==> src/rtl/ram_loader_pkg.sv <==
`default_nettype none
// ============================================================================
// Module      : ram_loader_pkg
// Description : Shared state encoding, IDLE drive values and phase-counter
//               width for the ram_loader write sequencer.
// Revision    : 1.0 - initial release
// ============================================================================
package ram_loader_pkg;

    // Width of the single phase down-counter (holds up to 15)
    localparam int c_CNT_W = 4;

    // Sequencer states; ST_VERIFY is only reached when RAM_LOADER_VERIFY_EN is defined
    typedef enum logic [2:0] {
        ST_IDLE   = 3'd0,
        ST_ADDR   = 3'd1,
        ST_DATA   = 3'd2,
        ST_WRITE  = 3'd3,
        ST_RECOV  = 3'd4,
        ST_VERIFY = 3'd5
    } state_t;

    // Values presented to the RAM controller while idle
    localparam logic       c_IDLE_IE    = 1'b1;
    localparam logic       c_IDLE_MODE  = 1'b0;
    localparam logic       c_IDLE_FLUSH = 1'b1;
    localparam logic [7:0] c_IDLE_UI    = 8'h00;

endpackage : ram_loader_pkg
`default_nettype wire

==> src/rtl/ram_loader.sv <==
`default_nettype none
// ============================================================================
// Module      : ram_loader
// Description : Sequences one address/data entry into a RAM controller:
//               address setup, data setup, write strobe, recovery and an
//               optional readback verify. All outputs are registered.
//               Optional feature macro: RAM_LOADER_VERIFY_EN (readback verify).
// Revision    : 1.0 - initial release
// ============================================================================
module ram_loader
    import ram_loader_pkg::*;
#(
    parameter int SETUP_CYCLES = 1,
    parameter int WR_CYCLES    = 2
) (
    input  logic       CLK,
    input  logic       CLR,
    input  logic       req,
    output logic       ack,
    input  logic [7:0] addrIn,
    input  logic [7:0] dataIn,
    output logic       mode,
    output logic       flush,
    output logic       IE,
    output logic [7:0] userInput,
    input  logic [7:0] dataFromRAM,
    output logic       busy,
    output logic       done,
    output logic       error
);

    // Counter load values: a phase of N cycles loads N-1 and leaves at 0
    localparam logic [c_CNT_W-1:0] c_SETUP_LD = c_CNT_W'(SETUP_CYCLES - 1);
    localparam logic [c_CNT_W-1:0] c_WR_LD    = c_CNT_W'(WR_CYCLES - 1);

    state_t               r_state;
    logic [c_CNT_W-1:0]   r_cnt;
    logic [7:0]           r_addr;
    logic [7:0]           r_data;
    logic                 r_ack;
    logic                 r_mode;
    logic                 r_flush;
    logic                 r_ie;
    logic [7:0]           r_ui;
    logic                 r_busy;
    logic                 r_done;

`ifdef RAM_LOADER_VERIFY_EN
    localparam logic [c_CNT_W-1:0] c_VERIFY_LD = c_CNT_W'(SETUP_CYCLES);
    logic                 r_error;
`else
    logic                 w_unused_ram;
    assign w_unused_ram = ^dataFromRAM;
`endif

    // Phase sequencer: next-state, counter and every output registered together
    always_ff @(posedge CLK) begin
        if (!CLR) begin
            r_state <= ST_IDLE;
            r_cnt   <= '0;
            r_addr  <= 8'h00;
            r_data  <= 8'h00;
            r_ack   <= 1'b1;
            r_mode  <= c_IDLE_MODE;
            r_flush <= c_IDLE_FLUSH;
            r_ie    <= c_IDLE_IE;
            r_ui    <= c_IDLE_UI;
            r_busy  <= 1'b0;
            r_done  <= 1'b0;
`ifdef RAM_LOADER_VERIFY_EN
            r_error <= 1'b0;
`endif
        end else begin
            r_done <= 1'b0;
            case (r_state)
                ST_IDLE: begin
                    if (req && r_ack) begin
                        r_addr  <= addrIn;
                        r_data  <= dataIn;
                        r_state <= ST_ADDR;
                        r_cnt   <= c_SETUP_LD;
                        r_ack   <= 1'b0;
                        r_busy  <= 1'b1;
                        r_ie    <= 1'b0;
                        r_mode  <= 1'b0;
                        r_flush <= 1'b1;
                        r_ui    <= addrIn;
                    end
                end
                ST_ADDR: begin
                    if (r_cnt == '0) begin
                        r_state <= ST_DATA;
                        r_cnt   <= c_SETUP_LD;
                        r_mode  <= 1'b1;
                        r_ui    <= r_data;
                    end else begin
                        r_cnt <= r_cnt - 1'b1;
                    end
                end
                ST_DATA: begin
                    if (r_cnt == '0) begin
                        r_state <= ST_WRITE;
                        r_cnt   <= c_WR_LD;
                        r_flush <= 1'b0;
                    end else begin
                        r_cnt <= r_cnt - 1'b1;
                    end
                end
                ST_WRITE: begin
                    if (r_cnt == '0) begin
                        // Recovery is a single cycle, so the counter loads zero
                        r_state <= ST_RECOV;
                        r_cnt   <= '0;
                        r_flush <= 1'b1;
                    end else begin
                        r_cnt <= r_cnt - 1'b1;
                    end
                end
                ST_RECOV: begin
`ifdef RAM_LOADER_VERIFY_EN
                    // Re-present the address so the controller reads it back
                    r_state <= ST_VERIFY;
                    r_cnt   <= c_VERIFY_LD;
                    r_mode  <= 1'b0;
                    r_ui    <= r_addr;
`else
                    r_state <= ST_IDLE;
                    r_cnt   <= '0;
                    r_ack   <= 1'b1;
                    r_busy  <= 1'b0;
                    r_ie    <= c_IDLE_IE;
                    r_mode  <= c_IDLE_MODE;
                    r_flush <= c_IDLE_FLUSH;
                    r_ui    <= c_IDLE_UI;
                    r_done  <= 1'b1;
`endif
                end
`ifdef RAM_LOADER_VERIFY_EN
                ST_VERIFY: begin
                    if (r_cnt == '0) begin
                        // Sticky: a good readback never clears an earlier mismatch
                        r_error <= r_error | (dataFromRAM != r_data);
                        r_state <= ST_IDLE;
                        r_ack   <= 1'b1;
                        r_busy  <= 1'b0;
                        r_ie    <= c_IDLE_IE;
                        r_mode  <= c_IDLE_MODE;
                        r_flush <= c_IDLE_FLUSH;
                        r_ui    <= c_IDLE_UI;
                        r_done  <= 1'b1;
                    end else begin
                        r_cnt <= r_cnt - 1'b1;
                    end
                end
`endif
                default: begin
                    r_state <= ST_IDLE;
                    r_cnt   <= '0;
                    r_ack   <= 1'b1;
                    r_busy  <= 1'b0;
                    r_ie    <= c_IDLE_IE;
                    r_mode  <= c_IDLE_MODE;
                    r_flush <= c_IDLE_FLUSH;
                    r_ui    <= c_IDLE_UI;
                end
            endcase
        end
    end

    assign ack       = r_ack;
    assign mode      = r_mode;
    assign flush     = r_flush;
    assign IE        = r_ie;
    assign userInput = r_ui;
    assign busy      = r_busy;
    assign done      = r_done;
`ifdef RAM_LOADER_VERIFY_EN
    assign error     = r_error;
`else
    assign error     = 1'b0;
`endif

endmodule : ram_loader
`default_nettype wire

==> config.mk <==
export PLATFORM = ihp-sg13g2
export DESIGN_NAME = ram_loader
export DESIGN_NICKNAME = d
export VERILOG_FILES = /design/src/rtl/ram_loader_pkg.sv /design/src/rtl/ram_loader.sv
export SDC_FILE = /design/constraint.sdc
export NUM_CORES = 1
export LEC_CHECK = 0
export ABC_AREA = 1
export BUFFER_PORTS_ARGS = -buffer_cell sg13g2_buf_2
export CAP_MARGIN = 0
export CELL_PAD_IN_SITES_DETAIL_PLACEMENT = 2
export CELL_PAD_IN_SITES_GLOBAL_PLACEMENT = 2
export CORE_UTILIZATION = 29
export DETAILED_ROUTE_END_ITERATION = 16
export GPL_TIMING_DRIVEN = 0
export PLACE_DENSITY_LB_ADDON = 0.1
export SYNTH_ARGS = -nofsm -noshare
export SYNTH_HDL_FRONTEND = slang
export SYNTH_SLANG_ARGS = --single-unit
==> constraint.sdc <==
create_clock -name CLK -period 0.9 [get_ports CLK]
set_clock_uncertainty 0.05 [all_clocks]
set_input_delay 0 -clock CLK [delete_from_list [all_inputs] [get_ports CLK]]
set_output_delay 0 -clock CLK [all_outputs]
set_load 0.01 [all_outputs]
== Word level (Yosys, flattened, before mapping) ==
Cells that the tools add are included.
Cells by class
  add/sub/neg operators: 1
  equality and inequality tests: 8
  multiplexer cells: 21
  bitwise logic cells: 3
  reductions and logical operators: 11
Operator list (number)
  one-hot mux 8 bit (3 select lines): 1
  2-to-1 mux 8 bit: 2
  2-to-1 mux 3 bit: 4
  2-to-1 mux 4 bit: 3
  one-hot mux 3 bit (4 select lines): 1
  one-hot mux 4 bit (3 select lines): 1
  != test 2 bit, second input constant: 4
  AND reduction 4 bit: 2
  == test 3 x 2 -> 1 bit, second input constant: 2
  2-to-1 mux 1 bit: 5
  logical NOT 4 bit: 1
  one-hot mux 1 bit (2 select lines): 2
  one-hot mux 1 bit (4 select lines): 1
  AND reduction 2 bit: 2
  OR reduction 2 bit: 2
  subtractor 4 x 1 -> 4 bit, second input constant: 1
  == test 3 x 1 -> 1 bit, second input constant: 1
  == test 3 bit, second input constant: 1
  logical NOT 3 bit: 1
  inverter 1 bit: 3
  one-hot mux 1 bit (3 select lines): 1
  AND reduction 3 bit: 1
  OR reduction 3 bit: 1
  logical AND 1 bit: 1
Storage, ports and cells
  register bits: 28
  bits of input ports: 27
  output and inout port bits: 15

== Longest topological paths before layout ==
Gate-level depths: netlist (run 1).
  word-level depth: 4
  depth in mapped cells: 8
  depth with buffers taken out: 7

== Least setup slack after synthesis (run 1) ==
No wires, ideal clock.
  path kind: flip-flop to flip-flop
  from: reg r_state[2]
  to: reg r_data[0]
  arrival time: 819 ps
  setup slack: -92 ps
  cell stages (with the launch flop): 6
  path buffers: 1
  path through: dfrbpq_1 -> nor3_2 -> nand2_2 -> buf_4 -> o21ai_1 -> a21oi_1
On the way
  cells in the longest elaborated chain, start to end: 2
Ends and longest elaborated chain
  start, declared: RTL line ram_loader.sv:36  | state_t r_state;
  start signal, assigned: RTL line ram_loader.sv:59  | r_state <= ST_IDLE;
  start signal, assigned: RTL line ram_loader.sv:80  | r_state <= ST_ADDR;
  start signal, assigned: RTL line ram_loader.sv:92  | r_state <= ST_DATA;
  logical NOT 3 bit
  AND reduction 2 bit (no source line)
  end signal, assigned: RTL line ram_loader.sv:79  | r_data <= dataIn;
  end, declared: RTL line ram_loader.sv:39  | logic [7:0] r_data;
No other way between the ends.
A chain may end at the register's enable or synchronous reset.

== Final worst setup path (run 1) ==
  from: reg r_state[0]
  to: reg r_ui[2], in the netlist userInput[2]
On the way
  cells in the longest elaborated chain, start to end: 4
Ends and longest elaborated chain
  == test 3 x 2 -> 1 bit: RTL line ram_loader.sv:75  | case (r_state)
  OR reduction 2 bit (no source line)
  inverter 1 bit (no source line)
  AND reduction 3 bit (no source line)
  end signal, assigned: RTL line ram_loader.sv:67  | r_ui <= c_IDLE_UI;
  end signal, assigned: RTL line ram_loader.sv:87  | r_ui <= addrIn;
  end signal, assigned: RTL line ram_loader.sv:95  | r_ui <= r_data;
  end, declared: RTL line ram_loader.sv:44  | logic [7:0] r_ui;
Several ways; a longest one is shown, not always the timed one.

==> results of run 1 <==
state kept, by name, summed over array words and instances (netlist names):
name,cells
done,1
r_cnt,4
IE,1
flush,1
r_data,8
r_state,3
userInput,8
busy,1
mode,1
layer usage:
layer | track usage [%] | up-vias
Metal5 | 0 | -
Metal4 | 0.3463 | 0
Metal3 | 7.838 | 12
Metal2 | 15.38 | 610
Metal1 | - | 765
placed cells by master (no fill, tap or decap), types with 6 or more instances in the layout:
master and count:
dfrbpq_2 8, buf_1 36, dlygate4sd3_1 8, nand2_1 32, o21ai_1 10, tiehi 28, a21oi_1 11, buf_4 7
buf_8 6, buf_2 37, inv_1 24, a22oi_1 8, nand2_2 12, dfrbpq_1 20
critical path: stages, from the launching register on:
cell and delay, ps:
dfrbpq_2 230, nor2_2 80, nand3_1 140, buf_2 140, nand2_2 60, nor2_2 40, buf_8 90, nand2_1 40
nor2b_2 100
logic make-up after synthesis:
kind of cell              after synthesis
xor gates and xnor gates                1
other                                   2
buffers and inverters                  33
DFF                                    28
and+or+nand+nor                        75
AOI/OAI and AO/OA                      33
what timing repair did:
| action | CTS | global route |
|---|---|---|
| setup endpoints to repair | 25 | 26 |
| hold endpoints to repair | 8 | 0 |
| gates resized for setup | 45 | 6 |
| pin swaps | 16 | 5 |
| setup buffers | 45 | 7 |
| hold buffers | 8 | 0 |
per-stage QoR:
| stage | total power [mW] | hold WS [ps] | instance area [sq um] | instances |
|---|---|---|---|---|
| 4_1_cts | 5.274 | 5.677 | 3761 | 282 |
| 6_report | 5.411 | 15.60 | 3830 | 288 |
| 2_1_floorplan | 3.399 | 90.60 | 2752 | 199 |
| 3_5_place_dp | 3.951 | 166.7 | 3086 | 237 |
| 3_3_place_gp | 3.827 | 157.4 | 3043 | 231 |
| 5_1_grt | 5.750 | 28.77 | 3830 | 288 |
power by group through the flow:
stage	Sequential, mW	Combinational (mW)	Clock [mW]
finish	2.36	2.52	0.527
global route	2.39	2.77	0.585
CTS	2.36	2.37	0.543
detailed placement	2.37	1.58	0
global placement	2.36	1.47	0
floorplan	2.36	1.04	0
final cells by class:
class                           instances  area [sq um]
Timing Repair Buffer                   81         881.8
Fill cell                             577          4618
Buffer                                  7         85.28
Multi-Input combinational cell        109          1027
Tie cell                               29         210.5
Clock buffer                            8         94.35
Inverter                               26         145.2
Sequential cell                        28          1386
worst max-delay path by stage:
stage / from / endpoint / slack (ps) / cells past startpoint
final: r_state[0]$_SDFFE_PN0P_ / userInput[2]$_SDFFE_PN0P_ / -190 / 8
after global routing: r_state[0]$_SDFFE_PN0P_ / userInput[6]$_SDFFE_PN0P_ / -280 / 8
after CTS: r_state[2]$_SDFFE_PN0P_ / userInput[2]$_SDFFE_PN0P_ / -120 / 8
after detailed placement: r_state[0]$_SDFFE_PN0P_ / userInput[6]$_SDFFE_PN0P_ / -500 / 8
after global placement: r_state[0]$_SDFFE_PN0P_ / userInput[0]$_SDFFE_PN0P_ / -300 / 6
after floorplan: r_state[0]$_SDFFE_PN0P_ / r_data[0]$_SDFFE_PN0P_ / -70 / 5
==> summary.md, run 1 <==
| Metric | Value |
|---|---|
| Highest metal used | Metal4 |
| PD cells | 1413 nW/um^2 |
| Vias in the first global route | 1,564 |
| Die Wd | 128.6 microns |
| Largest net degree at the start of global routing | 9 |
| Simple-Gate Fraction of Synth Area | 23.95% |
| End point of the worst hold path | r_data[2]$_SDFFE_PN0P_ |
| DR iter-0 viols | 88 |
| Hold Path Class | in -> reg |
| PnR worst setup slack | -192.9 ps |
| Per-cell routed wire length | 22.99 microns |
| Synth top area cells | dfrbpq_1 (54%), nand2_1 (12%), inv_1 (5.6%), a21oi_1 (5.4%), o21ai_1 (3.6%) |
| I/O Buffers | 32 |
| # diodes | 0 |
| Flops & latches, synth | 28 |
| Final Hold Fails | 0 |
| Worst Hold Launch | CLR |
| Final worst path period need | 1093 ps |
| Row count | 24 |
| WL Metal3 | 2598 microns |
| Sw Pwr | 1.639 mW |
| Synth warn | 1 |
| Syn avg cell area | 14.76 sq um |
| DRC violations left | 0 |
| Clk pin slew, worst setup/hold paths | 60 ps |
| LEAKAGE | 303.9 nW |
| Die Span Y | 128.6 microns |
| Multiplexer area fraction after synthesis | 0% |
| First-pass GRT wire length | 10,130 microns |
| Int Pwr | 3.772 mW |
| RSZ-0062 raised after global routing | true |
| Post-Syn Area | 2538 sq um |
| Root cell of the clock tree | buf_4 |
| Remaining antenna violation count | 0 |
| Final Wtd Congestion | 0.4950 |
| Maxcap violations | 0 |
| WL Metal4 | 74 microns |
| Post-Syn Instances | 172 |
| Initial Util | 30.05% |
| Fin util | 45.34% |
| Post-synth cell types | 22 |
| Main flop type after synthesis | dfrbpq_1 |
| Comb pwr share | 46.6% |
| Arrival @ worst endpoint | 1130 ps |
| R2r worst-path depth | 8 |
| Critical R2R Capture | userInput[2]$_SDFFE_PN0P_ |
| Fraction of layout cells with a size suffix above 1 | 30.90% |
| Part of the power in registers | 43.6% |
| GR Util All Layers | 5.653% |
| Top post-synthesis cells by count | nand2_1 (41), dfrbpq_1 (28), inv_1 (26) |
| Worst-Skew Late Latency | 200 ps |
| Top cell type's share of synthesized area | 54.05% |
| Setup TNS | -3172 ps |
| Fmax achieved | 915.0 MHz |
| Largest family of logic cells by synthesized area | simple AND/OR/NAND/NOR gates |
| R2R setup slack | -190 ps |
| Top-count cell post-synth | nand2_1 |
| WHS Path Cells | 4 |
| Final setup violating endpoints | 26 |
| Reg-to-Reg Start | r_state[0]$_SDFFE_PN0P_ |
| Peak supply drop | 11.12 mV |
| Via-to-Cell Ratio | 4.816 |
| Crit-path max FO | 8 |
| Final nets | 314 |
| Status | finished with violations |
| Startpoint types | flip-flop |
| # IOs | 42 |
| CTS tree | done |
| Die ar. | 16,530 sq um |
| Synth-to-Final Area Change | 50.89% |
| Synth area leader | dfrbpq_1 |
| Switching share of power | 30.29% |
| Final period util | 121.4% |
| GRT Residual Overflow | 0 |
| Detailed Route WL | 6622 microns |
| H-tree depth | 2 |
| DR vias | 1,387 |
| Max-fanout violation count | 0 |
| Max Root-Sink Buffers | 2 |
| Failing checks | setup timing |
| HPWL Detailed | 4581 microns |
| CTS Sinks | 28 |
| CP required | 930 ps |
| Seq/Total Area, Yosys | 54.05% |
| Num tapcells | 0 |
| Rel. slew slack | 91.64% |
| Clock Power Share | 9.7% |
| Critical Path End Type | flip-flop |
| First drt pass iteration count | 4 |
| Max-slew violation count | 0 |
| Post-synthesis xor/xnor area fraction | 0.5719% |
| Core ar. | 8448 sq um |
| Pre-CTS setup slack | -495.5 ps |
| Num CTS Buffers | 5 |
| Post-synthesis compound-gate area fraction | 12.36% |
| Wire length on Metal2 | 3949 microns |
| Initial antenna violation count | 0 |
| Worst-Margin Slew | 209.7 ps |
| Crit Path Category | reg -> reg |
No activity file was read; power rests on OpenSTA's default activity.
==> run 2: changes to the inputs <==
--- a/config.mk
+++ b/config.mk
@@ -11,9 +11,11 @@
 export CELL_PAD_IN_SITES_DETAIL_PLACEMENT = 2
 export CELL_PAD_IN_SITES_GLOBAL_PLACEMENT = 2
 export CORE_UTILIZATION = 29
+export CTS_CLUSTER_DIAMETER = 60
 export DETAILED_ROUTE_END_ITERATION = 16
 export GPL_TIMING_DRIVEN = 0
 export PLACE_DENSITY_LB_ADDON = 0.1
+export SETUP_SLACK_MARGIN = 0.02
 export SYNTH_ARGS = -nofsm -noshare
 export SYNTH_HDL_FRONTEND = slang
 export SYNTH_SLANG_ARGS = --single-unit
==> run 2 against run 1 <==
Effect of this change:
- the run still ends with setup timing unresolved
- maximum frequency grew 1.4%
- clock power is essentially flat
- total power grew 1.3%
- cell count grew 1.0%
- via count grew 1.6%
- first-iteration DRC count shrank 50%
- sequential share of layout area shrank 0.52 points
- flip-flop and latch count is the same
- critical endpoint is now r_state[0]$_SDFFE_PN0P_
==> summary.md, run 2 (same netlist as run 1, synthesis figures left out) <==
| Metric | Value |
|---|---|
| Status | finished with violations |
| Failing checks | setup timing |
| Die Span Y | 128.6 microns (unchanged) |
| Setup TNS | -2626 ps (+545.2 ps) |
| Fin Hold WS | 10.56 ps (-5.034 ps) |
| Row count | 24 (unchanged) |
| RSZ-0062 raised after global routing | true |
| Die ar. | 16,530 sq um (unchanged) |
| # IOs | 42 (unchanged) |
| Root cell of the clock tree | buf_4 |
| Arrival @ worst endpoint | 1100 ps (-30 ps) |
| Via-to-Cell Ratio | 4.842 (+0.54%) |
| DRC violations left | 0 (unchanged) |
| Worst-Skew Late Latency | 200 ps (about the same) |
| First drt pass iteration count | 4 (unchanged) |
| HPWL Detailed | 4581 microns (unchanged) |
| CP required | 920 ps (about the same) |
| Peak supply drop | 15.31 mV (+38%) |
| Rel. slew slack | 92.16% (+0.52 points) |
| WL Metal3 | 2583 microns (-0.58%) |
| Commonest cells after routing, fill and taps aside | buf_2 (42), buf_1 (36), tiehi (28) |
| Post-route cell area | 3886 sq um (+1.5%) |
| Per-cell routed wire length | 23.29 microns (+1.3%) |
| Max-fanout violation count | 0 (unchanged) |
| Maxcap violations | 0 (unchanged) |
| Clk pin slew, worst setup/hold paths | 50 ps (about the same) |
| DR vias | 1,409 (+1.6%) |
| Wire length on Metal2 | 4110 microns (+4.1%) |
| Initial Util | 30.05% (unchanged) |
| Vias in the first global route | 1,586 (+1.4%) |
| Most Frequent Cell on Critical Path | buf_1 |
| LEAKAGE | 299.7 nW (-1.4%) |
| CTS tree | done |
| Final Hold Fails | 0 (unchanged) |
| H-tree depth | 2 (unchanged) |
| # fillers | 586 (+1.6%) |
| Largest net degree at the start of global routing | 9 (unchanged) |
| PD cells | 1410 nW/um^2 (-0.19%) |
| CP max-delay cell | dfrbpq_2 |
| Final Wtd Congestion | 0.4950 (unchanged) |
| WL Metal4 | 82 microns (+11%) |
| Final worst path period need | 1078 ps (-15.27 ps) |
| # diodes | 0 (unchanged) |
| Num tapcells | 0 (unchanged) |
| Worst path max stage delay | 240 ps (about the same) |
| Remaining antenna violation count | 0 (unchanged) |
| Worst-path cell chain | buf_1 > buf_1 > buf_1 > buf_1 > buf_1 > buf_1 > nor3_1 > nand2_1 > o21ai_1 |
| Final setup violating endpoints | 25 (-3.8%) |
| Num CTS Buffers | 5 (unchanged) |
| Fin util | 46.01% (+0.67 points) |
| Fraction of layout cells with a size suffix above 1 | 36.77% (+5.9 points) |
| Final nets | 317 (+0.96%) |
| Die Wd | 128.6 microns (unchanged) |
| Detailed Route WL | 6776 microns (+2.3%) |
| Max-slew violation count | 0 (unchanged) |
| Core ar. | 8448 sq um (unchanged) |
| Hold Path Class | in -> reg |
| PnR worst setup slack | -177.6 ps (+15.27 ps) |
| First-pass GRT wire length | 10,380 microns (+2.5%) |
| Initial antenna violation count | 0 (unchanged) |
| GR Util All Layers | 5.778% (+0.13 points) |
| Max Root-Sink Buffers | 2 (unchanged) |
| GRT Residual Overflow | 0 (unchanged) |
| Final period util | 119.7% (-1.7 points) |
| Crit-path max FO | 6 (-2) |
| Overall Power | 5.481 mW (+1.3%) |
| Worst-Margin Slew | 196.7 ps (-13.08 ps) |
| CTS Sinks | 28 (unchanged) |
| I/O Buffers | 32 (unchanged) |
| Critical Path End Type | flip-flop |
| Placed Area | 3086 sq um (unchanged) |
| DR iter-0 viols | 44 (-50%) |
| Synth-to-Final Area Change | 53.11% |
| Crit Path Category | reg -> reg |
| Startpoint types | flip-flop |
| Most common cell after layout, fill and taps aside | buf_2 |
| Fmax achieved | 928.0 MHz (+1.4%) |
[run 2: path summary, 6_finish.rpt]
kind | to | slack (ps) | cells after the start | start
worst max register to register | r_state[0]$_SDFFE_PN0P_ | -180 | 9 | r_state[0]$_SDFFE_PN0P_
worst min-delay path | r_data[2]$_SDFFE_PN0P_ | 10 | 4 | CLR
worst max-delay path | r_state[0]$_SDFFE_PN0P_ | -180 | 9 | r_state[0]$_SDFFE_PN0P_
worst min register to register | r_data[7]$_SDFFE_PN0P_ | 250 | 2 | r_data[7]$_SDFFE_PN0P_
[run 2: cell type report]
class | instances | area (sq um) | share of cell area (%)
Clock buffer | 8 | 94.35 | 2.428
Sequential cell | 28 | 1386 | 35.67
Buffer | 7 | 85.28 | 2.194
Timing Repair Buffer | 84 | 880.0 | 22.64
Inverter | 26 | 150.6 | 3.875
Tie cell | 29 | 210.5 | 5.416
Multi-Input combinational cell | 109 | 1080 | 27.78
[run 2: what timing repair did]
| action | in CTS | in global routing |
|---|---|---|
| hold endpoints to repair | 8 | 0 |
| endpoints found under the setup margin | 25 | 26 |
| setup buffers | 30 | 10 |
| pin swaps | 19 | 12 |
| gates resized for setup | 56 | 13 |
| cloned | 0 | 0 |
| hold buffers | 8 | 0 |
[run 2: metrics by stage]
| stage | setup WS, ps | cells |
|---|---|---|
| 4_1_cts | -127.0 | 283 |
| 3_3_place_gp | -296.0 | 231 |
| 3_5_place_dp | -495.5 | 237 |
| 6_report | -177.6 | 291 |
| 5_1_grt | -255.0 | 291 |
| 2_1_floorplan | -68.87 | 199 |
[run 2: where the power goes]
group          switching [mW]  total [mW]  internal, mW
Combinational            1.26        2.59          1.33
Clock                   0.282       0.526         0.244
Sequential              0.167        2.37          2.20
Total                    1.71        5.48          3.77
[run 2: critical path, delay by kind of cell, from the launching register on]
kind / cells / cell delay [ps]
AND/OR/NAND/NOR: 2 / 190
flip-flops: 1 / 240
buffers and inverters: 6 / 420
AO/OA/AOI/OAI: 1 / 50
[run 2: layer usage]
metal	track usage, %	vias up	part of all wire (%)
Metal1	-	771	-
Metal3	8.015	13	38
Metal4	0.1732	0	1.2
Metal2	15.90	625	61
Metal5	0	-	0
